$ cat src/rtl/alu_exec_unit_pkg.sv
// alu_pkg: ALU control codes, execute FSM states and widths
// shared by the ALU control decoder and the execute unit.
package alu_pkg;

  localparam int ALU_WIDTH = 64;
  localparam int ALU_SHW   = 6;

  localparam logic [2:0] ALU_AND   = 3'b000;
  localparam logic [2:0] ALU_ORR   = 3'b001;
  localparam logic [2:0] ALU_ADD   = 3'b010;
  localparam logic [2:0] ALU_MUL   = 3'b011;
  localparam logic [2:0] ALU_LSL   = 3'b100;
  localparam logic [2:0] ALU_LSR   = 3'b101;
  localparam logic [2:0] ALU_SUB   = 3'b110;
  localparam logic [2:0] ALU_PASSB = 3'b111;

  typedef enum logic [1:0] {
    ST_IDLE  = 2'd0,
    ST_SHIFT = 2'd1,
    ST_MUL   = 2'd2,
    ST_DONE  = 2'd3
  } alu_state_e;

  function automatic logic is_shift(
    input logic [2:0] ctl
  );
    return (ctl == ALU_LSL) ||
           (ctl == ALU_LSR);
  endfunction

endpackage

$ cat src/rtl/alu_exec_unit_mul_shift_add.sv
// mul_shift_add: fixed-latency iterative unsigned multiplier,
// one partial product per cycle, low WIDTH bits kept.
module mul_shift_add
  import alu_pkg::*;
#(
  parameter int WIDTH = ALU_WIDTH
) (
  input  logic             clk,
  input  logic             reset_n,
  input  logic             start,
  input  logic [WIDTH-1:0] a,
  input  logic [WIDTH-1:0] b,
  output logic             done,
  output logic [WIDTH-1:0] product
);

  localparam int CW = $clog2(WIDTH);
  localparam logic [CW-1:0] LAST = CW'(WIDTH - 1);

  logic             run;
  logic [CW-1:0]    cnt;
  logic [WIDTH-1:0] mcand;
  logic [WIDTH-1:0] mplier;
  logic [WIDTH-1:0] acc;

  // Start cycle already folds in bit 0, so WIDTH edges total.
  assign product = mplier[0] ? acc + mcand : acc;
  assign done    = run && (cnt == LAST);

  always_ff @(posedge clk or negedge reset_n) begin
    if (!reset_n) begin
      run    <= 1'b0;
      cnt    <= '0;
      mcand  <= '0;
      mplier <= '0;
      acc    <= '0;
    end else if (start) begin
      run    <= 1'b1;
      cnt    <= CW'(1);
      acc    <= b[0] ? a : '0;
      mcand  <= a << 1;
      mplier <= b >> 1;
    end else if (run) begin
      acc    <= product;
      mcand  <= mcand << 1;
      mplier <= mplier >> 1;
      if (done) begin
        run <= 1'b0;
        cnt <= '0;
      end else begin
        cnt <= cnt + CW'(1);
      end
    end
  end

endmodule

$ cat src/rtl/alu_exec_unit.sv
// alu_exec_unit: execute-stage ALU with valid/ready handshake,
// single-cycle logic/add/sub, serial shifts and iterative multiply.
module alu_exec_unit
  import alu_pkg::*;
#(
  parameter int WIDTH = ALU_WIDTH,
  parameter int SHW   = ALU_SHW
) (
  input  logic             clk,
  input  logic             reset_n,
  input  logic             in_valid,
  output logic             in_ready,
  input  logic [2:0]       alu_ctl,
  input  logic [WIDTH-1:0] a,
  input  logic [WIDTH-1:0] b,
  input  logic [SHW-1:0]   shamt,
  output logic             out_valid,
  input  logic             out_ready,
  output logic [WIDTH-1:0] result,
  output logic             flag_n,
  output logic             flag_z,
  output logic             flag_c,
  output logic             flag_v,
  output logic             busy
);

  alu_state_e state;

  logic             accept;
  logic             shift_op;
  logic             lsl_op;
  logic             multi;
  logic             mul_go;
  logic             mul_done;
  logic [WIDTH-1:0] mul_product;

  logic [WIDTH-1:0] sh_q;
  logic [WIDTH-1:0] sh_nxt;
  logic [WIDTH-1:0] sh1;
  logic [SHW-1:0]   sh_cnt;
  logic             sh_left;

  logic [WIDTH:0]   add_w;
  logic [WIDTH:0]   sub_w;

  logic             ld;
  logic [WIDTH-1:0] res_d;
  logic             c_d;
  logic             v_d;

  assign in_ready = (state == ST_IDLE) &&
                    (!out_valid || out_ready);
  assign accept   = in_valid && in_ready;
  assign busy     = (state == ST_SHIFT) ||
                    (state == ST_MUL);

  assign shift_op = is_shift(alu_ctl);
  assign lsl_op   = (alu_ctl == ALU_LSL);
  assign mul_go   = accept && (alu_ctl == ALU_MUL);
  assign multi    = (alu_ctl == ALU_MUL) ||
                    (shift_op && (shamt > SHW'(1)));

  assign add_w = {1'b0, a} + {1'b0, b};
  assign sub_w = {1'b0, a} + {1'b0, ~b} +
                 {{WIDTH{1'b0}}, 1'b1};

  // Shifts of 0 or 1 finish in the accept cycle.
  assign sh1    = !shamt[0] ? a :
                  lsl_op    ? a << 1 : a >> 1;
  assign sh_nxt = sh_left ? sh_q << 1 : sh_q >> 1;

  mul_shift_add #(
    .WIDTH(WIDTH)
  ) u_mul (
    .clk    (clk),
    .reset_n(reset_n),
    .start  (mul_go),
    .a      (a),
    .b      (b),
    .done   (mul_done),
    .product(mul_product)
  );

  always_comb begin
    ld    = 1'b0;
    res_d = '0;
    c_d   = 1'b0;
    v_d   = 1'b0;
    unique case (state)
      ST_IDLE: begin
        if (accept && !multi) begin
          ld = 1'b1;
          unique case (alu_ctl)
            ALU_AND: res_d = a & b;
            ALU_ORR: res_d = a | b;
            ALU_ADD: begin
              res_d = add_w[WIDTH-1:0];
              c_d   = add_w[WIDTH];
              v_d   = (a[WIDTH-1] == b[WIDTH-1]) &&
                      (add_w[WIDTH-1] != a[WIDTH-1]);
            end
            ALU_SUB: begin
              res_d = sub_w[WIDTH-1:0];
              c_d   = sub_w[WIDTH];
              v_d   = (a[WIDTH-1] != b[WIDTH-1]) &&
                      (sub_w[WIDTH-1] != a[WIDTH-1]);
            end
            ALU_LSL, ALU_LSR: res_d = sh1;
            default: res_d = b;
          endcase
        end
      end
      ST_SHIFT: begin
        if (sh_cnt == SHW'(1)) begin
          ld    = 1'b1;
          res_d = sh_nxt;
        end
      end
      ST_MUL: begin
        if (mul_done) begin
          ld    = 1'b1;
          res_d = mul_product;
        end
      end
      default: ;
    endcase
  end

  always_ff @(posedge clk or negedge reset_n) begin
    if (!reset_n) begin
      state     <= ST_IDLE;
      out_valid <= 1'b0;
      result    <= '0;
      flag_n    <= 1'b0;
      flag_z    <= 1'b0;
      flag_c    <= 1'b0;
      flag_v    <= 1'b0;
      sh_q      <= '0;
      sh_cnt    <= '0;
      sh_left   <= 1'b0;
    end else begin
      if (ld) begin
        result <= res_d;
        flag_n <= res_d[WIDTH-1];
        flag_z <= (res_d == '0);
        flag_c <= c_d;
        flag_v <= v_d;
      end
      unique case (state)
        ST_IDLE: begin
          unique case (1'b1)
            mul_go: begin
              out_valid <= 1'b0;
              state     <= ST_MUL;
            end
            accept && shift_op && multi: begin
              out_valid <= 1'b0;
              state     <= ST_SHIFT;
              sh_q      <= lsl_op ? a << 1 : a >> 1;
              sh_cnt    <= shamt - SHW'(1);
              sh_left   <= lsl_op;
            end
            accept && !multi: out_valid <= 1'b1;
            !accept && out_ready: out_valid <= 1'b0;
            default: ;
          endcase
        end
        ST_SHIFT: begin
          sh_q   <= sh_nxt;
          sh_cnt <= sh_cnt - SHW'(1);
          if (sh_cnt == SHW'(1)) begin
            out_valid <= 1'b1;
            state     <= ST_DONE;
          end
        end
        ST_MUL: begin
          if (mul_done) begin
            out_valid <= 1'b1;
            state     <= ST_DONE;
          end
        end
        ST_DONE: begin
          if (out_ready) begin
            out_valid <= 1'b0;
            state     <= ST_IDLE;
          end
        end
        default: state <= ST_IDLE;
      endcase
    end
  end

endmodule

$ cat config.mk
export PLATFORM = ihp-sg13g2
export DESIGN_NAME = alu_exec_unit
export DESIGN_NICKNAME = d
export VERILOG_FILES = /design/src/rtl/alu_exec_unit_pkg.sv /design/src/rtl/alu_exec_unit_mul_shift_add.sv /design/src/rtl/alu_exec_unit.sv
export SDC_FILE = /design/constraint.sdc
export NUM_CORES = 2
export LEC_CHECK = 0
export BUFFER_PORTS_ARGS = -buffer_cell sg13g2_buf_2
export CORE_MARGIN = 20
export CORE_UTILIZATION = 65
export CTS_BUF_LIST = sg13g2_buf_4
export DETAILED_ROUTE_END_ITERATION = 8
export PLACE_DENSITY = 0.89
export SLEW_MARGIN = 20
export SYNTH_ARGS = -nofsm -noshare
export SYNTH_HDL_FRONTEND = slang
export SYNTH_SLANG_ARGS = --single-unit
$ cat constraint.sdc
create_clock -name clk -period 4.12 [get_ports clk]
set_input_delay 0 -clock clk [delete_from_list [all_inputs] [get_ports clk]]
set_output_delay 0 -clock clk [all_outputs]
set_load 0.01 [all_outputs]
# ---- Yosys cells after proc, flatten, opt, wreduce, memory -nomap -nowiden
# Cells that the tools add are included.
dict set report totals {
  romBits 0
  wordCells 122
  mem_count 0
  latchBits 0
  mem_bits_rw 0
  output_inout_bits 71
  regBits 341
  in_bits 141
}
dict set report op_classes {
  n_eq_ne 21
  order_cmp 1
  add_sub_neg 7
  n_bitwise 3
  muxes 46
  n_div 0
  mul 0
  shifts 0
  n_reduce_logical 29
}
# cell count
set op_table {}
lappend op_table {{2-to-1 mux 64 bit} 15}
lappend op_table {{one-hot mux 64 bit (5 select lines)} 1}
lappend op_table {{one-hot mux 64 bit (3 select lines)} 1}
lappend op_table {{adder 64 x 64 -> 65 bit} 2}
lappend op_table {{one-hot mux 64 bit (2 select lines)} 1}
lappend op_table {{adder 65 x 1 -> 65 bit, second input constant} 1}
lappend op_table {{adder 64 bit} 1}
lappend op_table {{AND 64 bit} 1}
lappend op_table {{zero test 64 bit} 1}
lappend op_table {{NOT 64 bit} 1}
lappend op_table {{OR 64 bit} 1}
lappend op_table {{2-to-1 mux 6 bit} 4}
lappend op_table {{2-to-1 mux 1 bit} 13}
lappend op_table {{one-hot mux 6 bit (2 select lines)} 1}
lappend op_table {{subtractor 6 x 1 -> 6 bit, second input constant} 2}
lappend op_table {{logical AND 1 bit} 11}
lappend op_table {{equality test 3 bit, second input constant} 3}
lappend op_table {{one-hot mux 2 bit (4 select lines)} 1}
lappend op_table {{AND reduction 4 bit} 2}
lappend op_table {{adder 6 x 1 -> 6 bit, second input constant} 1}
lappend op_table {{equality test 3 x 2 -> 1 bit, second input constant} 2}
lappend op_table {{equality test 6 x 1 -> 1 bit, second input constant} 1}
lappend op_table {{equality test 6 bit, second input constant} 1}
lappend op_table {{greater-than comparator 6 x 1 -> 1 bit, second input constant} 1}
lappend op_table {{other kinds (21)} 38}

# ---- Longest topological paths before layout
dict set report depth {
  depth_word 9
  ltp_mapped 26
  ltp_nobuf 19
}

# ---- Hierarchy
# From an unflattened synthesis, not the netlist that was laid out.
dict set report unflattened {
  cells_unflattened 5689
  area_unflattened_um2 67827.1
}
# module cells_per_inst area_per_inst_um2 instances seq_area_each_um2
set modules_own_cells {}
lappend modules_own_cells {alu_exec_unit 3702 41125.2 1 6907.4}
lappend modules_own_cells {mul_shift_add 1987 26701.9 1 9650.8}

# ---- Worst setup path before layout
# Ideal clock, no wire load.
dict set report synth_path {
  path_kind {register to register}
  startpoint {register u_mul.mcand[15]}
  endpoint {register flag_z}
  arrival_ns 2.865
  setup_slack_ns 1.128
  setup_ns 0.127
  stages_incl_launch_ff 26
  t_required_ns 3.993
  cell_sequence {dfrbpq_1 -> buf_2 -> or2_1 -> buf_1 -> and4_1 -> and4_1 -> buf_2 -> and2_1 -> a221oi_1 -> buf_1 -> o21ai_1 -> buf_2 -> a21oi_1 -> buf_4 -> mux2_1 -> a21o_1 -> nand4_1 -> or4_1 -> nor3_1 -> and4_1 -> and4_1 -> nand4_1 -> nor4_2 -> nand4_1 -> or4_1 -> o21ai_1}
}
dict set report synth_between {
  elab_chain_len 5
}
# item line
set synth_rtl {}
lappend synth_rtl {{start, declared} alu_exec_unit_mul_shift_add.sv:22} ;# logic [WIDTH-1:0] mcand;
lappend synth_rtl {{start signal, assigned} alu_exec_unit_mul_shift_add.sv:41} ;# mcand <= a << 1;
lappend synth_rtl {{start signal, assigned} alu_exec_unit_mul_shift_add.sv:45} ;# mcand <= mcand << 1;
lappend synth_rtl {{adder 64 bit} alu_exec_unit_mul_shift_add.sv:27} ;# assign product = mplier[0] ? acc + mcand : acc;
lappend synth_rtl {{2-to-1 mux 64 bit} alu_exec_unit_mul_shift_add.sv:27}
lappend synth_rtl {{2-to-1 mux 64 bit} alu_exec_unit.sv:120} ;# if (mul_done) begin
lappend synth_rtl {{one-hot mux 64 bit (3 select lines)} alu_exec_unit.sv:89} ;# unique case (state)
lappend synth_rtl {{zero test 64 bit} alu_exec_unit.sv:145} ;# flag_z <= (res_d == '0);
lappend synth_rtl {{end signal, assigned} alu_exec_unit.sv:145}
lappend synth_rtl {{end, declared} alu_exec_unit.sv:21} ;# output logic flag_z,
# Every way passes these cells.
# A chain may end at the register's enable or synchronous reset.

# ---- Worst setup path in the final report
dict set report layout_path {
  startpoint {input a[14]}
  endpoint {register flag_c}
}
dict set report layout_between {
  elab_chain_len 5
  word_cells_on_any_way 6
  cone_classes {add/sub: 3; mux: 3}
}
# item line
set layout_rtl {}
lappend layout_rtl {{start, declared} alu_exec_unit.sv:14} ;# input logic [WIDTH-1:0] a,
lappend layout_rtl {{adder 64 x 64 -> 65 bit} alu_exec_unit.sv:64} ;# assign sub_w = {1'b0, a} + {1'b0, ~b} +
lappend layout_rtl {{adder 65 x 1 -> 65 bit} alu_exec_unit.sv:64}
lappend layout_rtl {{one-hot mux 1 bit (2 select lines) *} alu_exec_unit.sv:93} ;# unique case (alu_ctl)
lappend layout_rtl {{2-to-1 mux 1 bit *} alu_exec_unit.sv:91} ;# if (accept && !multi) begin
lappend layout_rtl {{2-to-1 mux 1 bit *} alu_exec_unit.sv:89}
lappend layout_rtl {{end signal, assigned} alu_exec_unit.sv:136} ;# flag_c <= 1'b0;
lappend layout_rtl {{end signal, assigned} alu_exec_unit.sv:146} ;# flag_c <= c_d;
lappend layout_rtl {{end, declared} alu_exec_unit.sv:22} ;# output logic flag_c,
# Mark *: on every way between the ends. The rest lies on a longest branch, timed or not.

==> flow_metrics.py <==
metrics = {
    "floorplan": {
        "io_pins": 212,
        "number_of_rows_in_the_core_area": 85,
        "die-width_um": 366,
        "tapcell.inserted": 0,
        "start_util": 0.659,
        "die-area_mm2": 0.134,
        "floorplan_core_area_mm2": 0.105,
        "floorplan.die.height_um": 366,
    },
    "synthesis": {
        "yosys.cell_types.count": 35,
        "yosys_warnings": 1,
        "mappedNetlistArea_mm2": 0.0689,
        "synth.most_common_cell": "o21ai_1",
        "yosysSeqAreaShare": 0.240,
        "synth_top_cell_area_share": 0.240,
        "netlist.top_cell.by_area": "dfrbpq_1",
        "syn_nets": 5910,
        "synthesis.area_per_instance_um2": 11.9,
        "synthTopCellsByCount": "o21ai_1, nand2_1, a21oi_1, buf_1, nor2_1",
        "synth.ff_latch_count": 338,
        "synthesized_instance_count": 5769,
        "yosys_most_used_dff": "dfrbpq_1",
        "synthTopCellsByArea": "dfrbpq_1, o21ai_1, a21oi_1, mux2_1, nand2_1",
    },
    "setup_path": {
        "start_kind": "input port",
        "timing.critical_path.cells": "dlygate4sd3_1, buf_2, buf_2, xnor2_1, nand2_2, nor4_2, nand2_1, a21oi_2, o21ai_1, buf_2, a21oi_2, a221oi_1, nor3_1, a221oi_1, nor2b_1, nand2_1, a22oi_1, a21oi_1, nor4_1, dlygate4sd3_1, a221oi_1, dlygate4sd3_1, nand2_1, dlygate4sd3_1",
        "timing.critical_path.to_type": "flop",
        "worst_r2r_path_depth": 20,
        "crit-reg2reg-launch": "u_mul.mcand[6]",
        "crit_arrival_ps": 4450,
        "worst-endpoint-required_ps": 4520,
        "worstReg2RegEnd": "flag_z",
        "ff2ff_setup_slack_ps": 80,
        "timing_worst_setup_path_type": "input port to flop",
        "worst-path-max-fanout": 7,
        "maximum_single_stage_delay_on_the_critical_path_ps": 420,
        "critical_path.slowest_cell": "dlygate4sd3_1",
        "cp_common_cell": "dlygate4sd3_1",
    },
    "route": {
        "vias": 47100,
        "first_iter_violations": 5935,
        "vias_per_cell": 7.67,
        "drt_pre_antenna_iters": 6,
        "routedWlPerCell_um": 34.8,
        "detail-route-antenna-nets": 0,
        "finalWirelength_mm": 214,
        "drc": 0,
    },
    "cells_and_area": {
        "fill_cells": 5132,
        "final_layout_size_suffix_gt1_frac": 0.0609,
        "fin_util": 0.703,
        "layout-area-overhead-vs-synth_pct": 6.67,
        "finalNetCount": 6258,
    },
    "global_route": {
        "grtUsageTotal": 0.200,
        "largest_net_degree_at_the_start_of_global_routing": 17,
        "first_pass_grt_wire_length_mm": 310,
        "first_global_vias": 41900,
        "grt_antenna_before_repair": 1,
        "congestion_overflow_gr": 0,
    },
    "power_and_ir_drop": {
        "powerDensity_mw_per_mm2": 257,
        "power.leakage_nw": 2360,
        "pwr-share-seq": 0.400,
        "vdd.ir_drop.worst_v": 0.00546,
        "p_int_w": 0.0112,
        "switching_share": 0.406,
        "net_switching_w": 0.00766,
        "clockPowerShare": 0.092,
        "p_comb_frac": 0.507,
    },
    "min_path": {
        "holdCritPathClass": "input port to flop",
        "hold_path_depth": 4,
        "min_from": "b[17]",
        "hold_path_end": "u_mul.mplier[16]",
    },
    "status": {
        "run_status": "complete, but fails checks",
        "violations": "max-fanout violations",
    },
    "timing": {
        "layout_worst_path_cycle_share": 0.984,
        "drv_fanout": 1,
        "grt_setup_unrepaired": "false",
        "timing.clock.skew_ps": 53.7,
        "worstMarginPinSlew_ps": 1260,
        "final.setup.worst_slack_ps": 66.6,
        "setup_viol": 0,
        "slew-limit-headroom": 0.498,
        "timing.final.hold_violations": 0,
        "report.final.slew_viol_count": 0,
        "final.min_clock_period_ps": 4050,
        "tns_ps": 0,
        "fmax_ghz": 0.247,
    },
    "clock_network": {
        "clk-insertion-delay-late_ps": 550,
        "clk_transition_reported_paths_ps": 60,
        "numCtsBuffers": 81,
        "tritoncts": "built",
        "cts.htree.levels": 4,
        "root_buffer": "buf_4",
        "cts_max_path_buffers": 3,
        "clkSinkCount": 338,
    },
    "flow_run": {
        "max_cap_viol_count": 0,
    },
    "placed_design": {
        "port_buffers": 211,
        "gp_routability_congestion": 0.635,
        "placement.setup.worst_slack_ps": -182,
        "dp.final_hpwl_mm": 169,
    },
}
-- layout make-up --
| cell class | instances | area (um^2) | share of cell area |
|---|---|---|---|
| clock inverter | 30 | 220 | 0.00299 |
| inverter | 175 | 953 | 0.0130 |
| antenna | 1 | 5.44 | 0.0000740 |
| timing repair buffer | 1051 | 9590 | 0.130 |
| multi-input combinational | 4470 | 45000 | 0.612 |
| clock buffer | 81 | 1180 | 0.0160 |
| sequential | 338 | 16600 | 0.225 |
-- cells in the final DEF, fill, tap and decap left out, drive strengths merged, types with 165 or more instances in the layout --
master	count
nand3	225
nand2	577
dfrbpq	338
mux2	248
nor2	521
nor3	167
o21ai	720
dlygate4sd3	165
buf	967
a21oi	579
xnor2	204
inv	205
-- cells by family (layout without fill, tap and decap cells) --
kind of cell,after synthesis,count (layout),synth area share
simple gates,2211,2211,0.276
compound gates,1675,1675,0.241
buf+inv,961,1337,0.107
flops,338,338,0.240
xor+xnor,336,336,0.0708
mux,248,248,0.0653
other cells,0,1,0
-- flip-flops by register name, summed over array words and instances (netlist names) --
signal / count
u_mul.acc: 64
sh_q: 64
u_mul.mcand: 63
result: 64
u_mul.run: 1
flag_z: 1
flag_c: 1
state: 2
sh_left: 1
flag_v: 1
out_valid: 1
u_mul.mplier: 63
sh_cnt: 6
u_mul.cnt: 6
-- metal layers --
layer / wire [um] / up-vias / part of all wire / GRT usage
Metal1: - / 20700 / - / -
Metal2: 79900 / 21100 / 0.37 / 0.441
Metal3: 93600 / 4787 / 0.44 / 0.324
Metal4: 34300 / 499 / 0.16 / 0.0385
Metal5: 6060 / - / 0.028 / 0.0115
-- critical path: cells and delay by family --
kind / cells / cell delay, ps
buf+inv: 7 / 1960
simple gates: 8 / 1240
xor+xnor: 1 / 250
compound gates: 8 / 1000
-- worst max-delay path by stage --
stage | endpoint | slack (ps) | depth (start not counted) | startpoint
2_1_floorplan | flag_z | 1130 | 25 | u_mul.mcand[15]
3_3_place_gp | flag_z | -160 | 20 | u_mul.acc[23]
3_5_place_dp | flag_z | -180 | 20 | u_mul.acc[23]
4_1_cts | flag_c | 90 | 23 | b[0]
5_1_grt | flag_c | 3 | 24 | b[34]
6_report | flag_c | 70 | 24 | a[14]
-- metrics by stage --
| stage | cell area [um^2] | hold WS [ps] | power (W) | std cells |
|---|---|---|---|---|
| 2_1_floorplan | 68900 | 97.0 | 0.0141 | 5769 |
| 3_3_place_gp | 69300 | 186 | 0.0162 | 5856 |
| 3_5_place_dp | 69300 | 193 | 0.0165 | 5856 |
| 4_1_cts | 73200 | 0.499 | 0.0183 | 6120 |
| 5_1_grt | 73500 | 0.224 | 0.0197 | 6146 |
| 6_report | 73500 | 56.2 | 0.0189 | 6146 |
-- timing repair --
action | 4_1_cts | 5_1_grt
endpoints found under the setup margin | 1 | 2
hold endpoints to repair | 228 | 14
pin swaps | 1 | 7
setup buffers | 2 | 11
gates resized for setup | 0 | 1
hold buffers | 151 | 14
-- power by group through the flow --
stage / Combinational (W) / Sequential, W / Clock (W)
after global routing: 0.0102 / 0.00765 / 0.00184
after floorplan: 0.00716 / 0.00696 / 0
after detailed placement: 0.00896 / 0.00756 / 0
after global placement: 0.00871 / 0.00751 / 0
after CTS: 0.00914 / 0.00751 / 0.00169
final: 0.00958 / 0.00756 / 0.00174
Power figures use the tool's default switching activity.
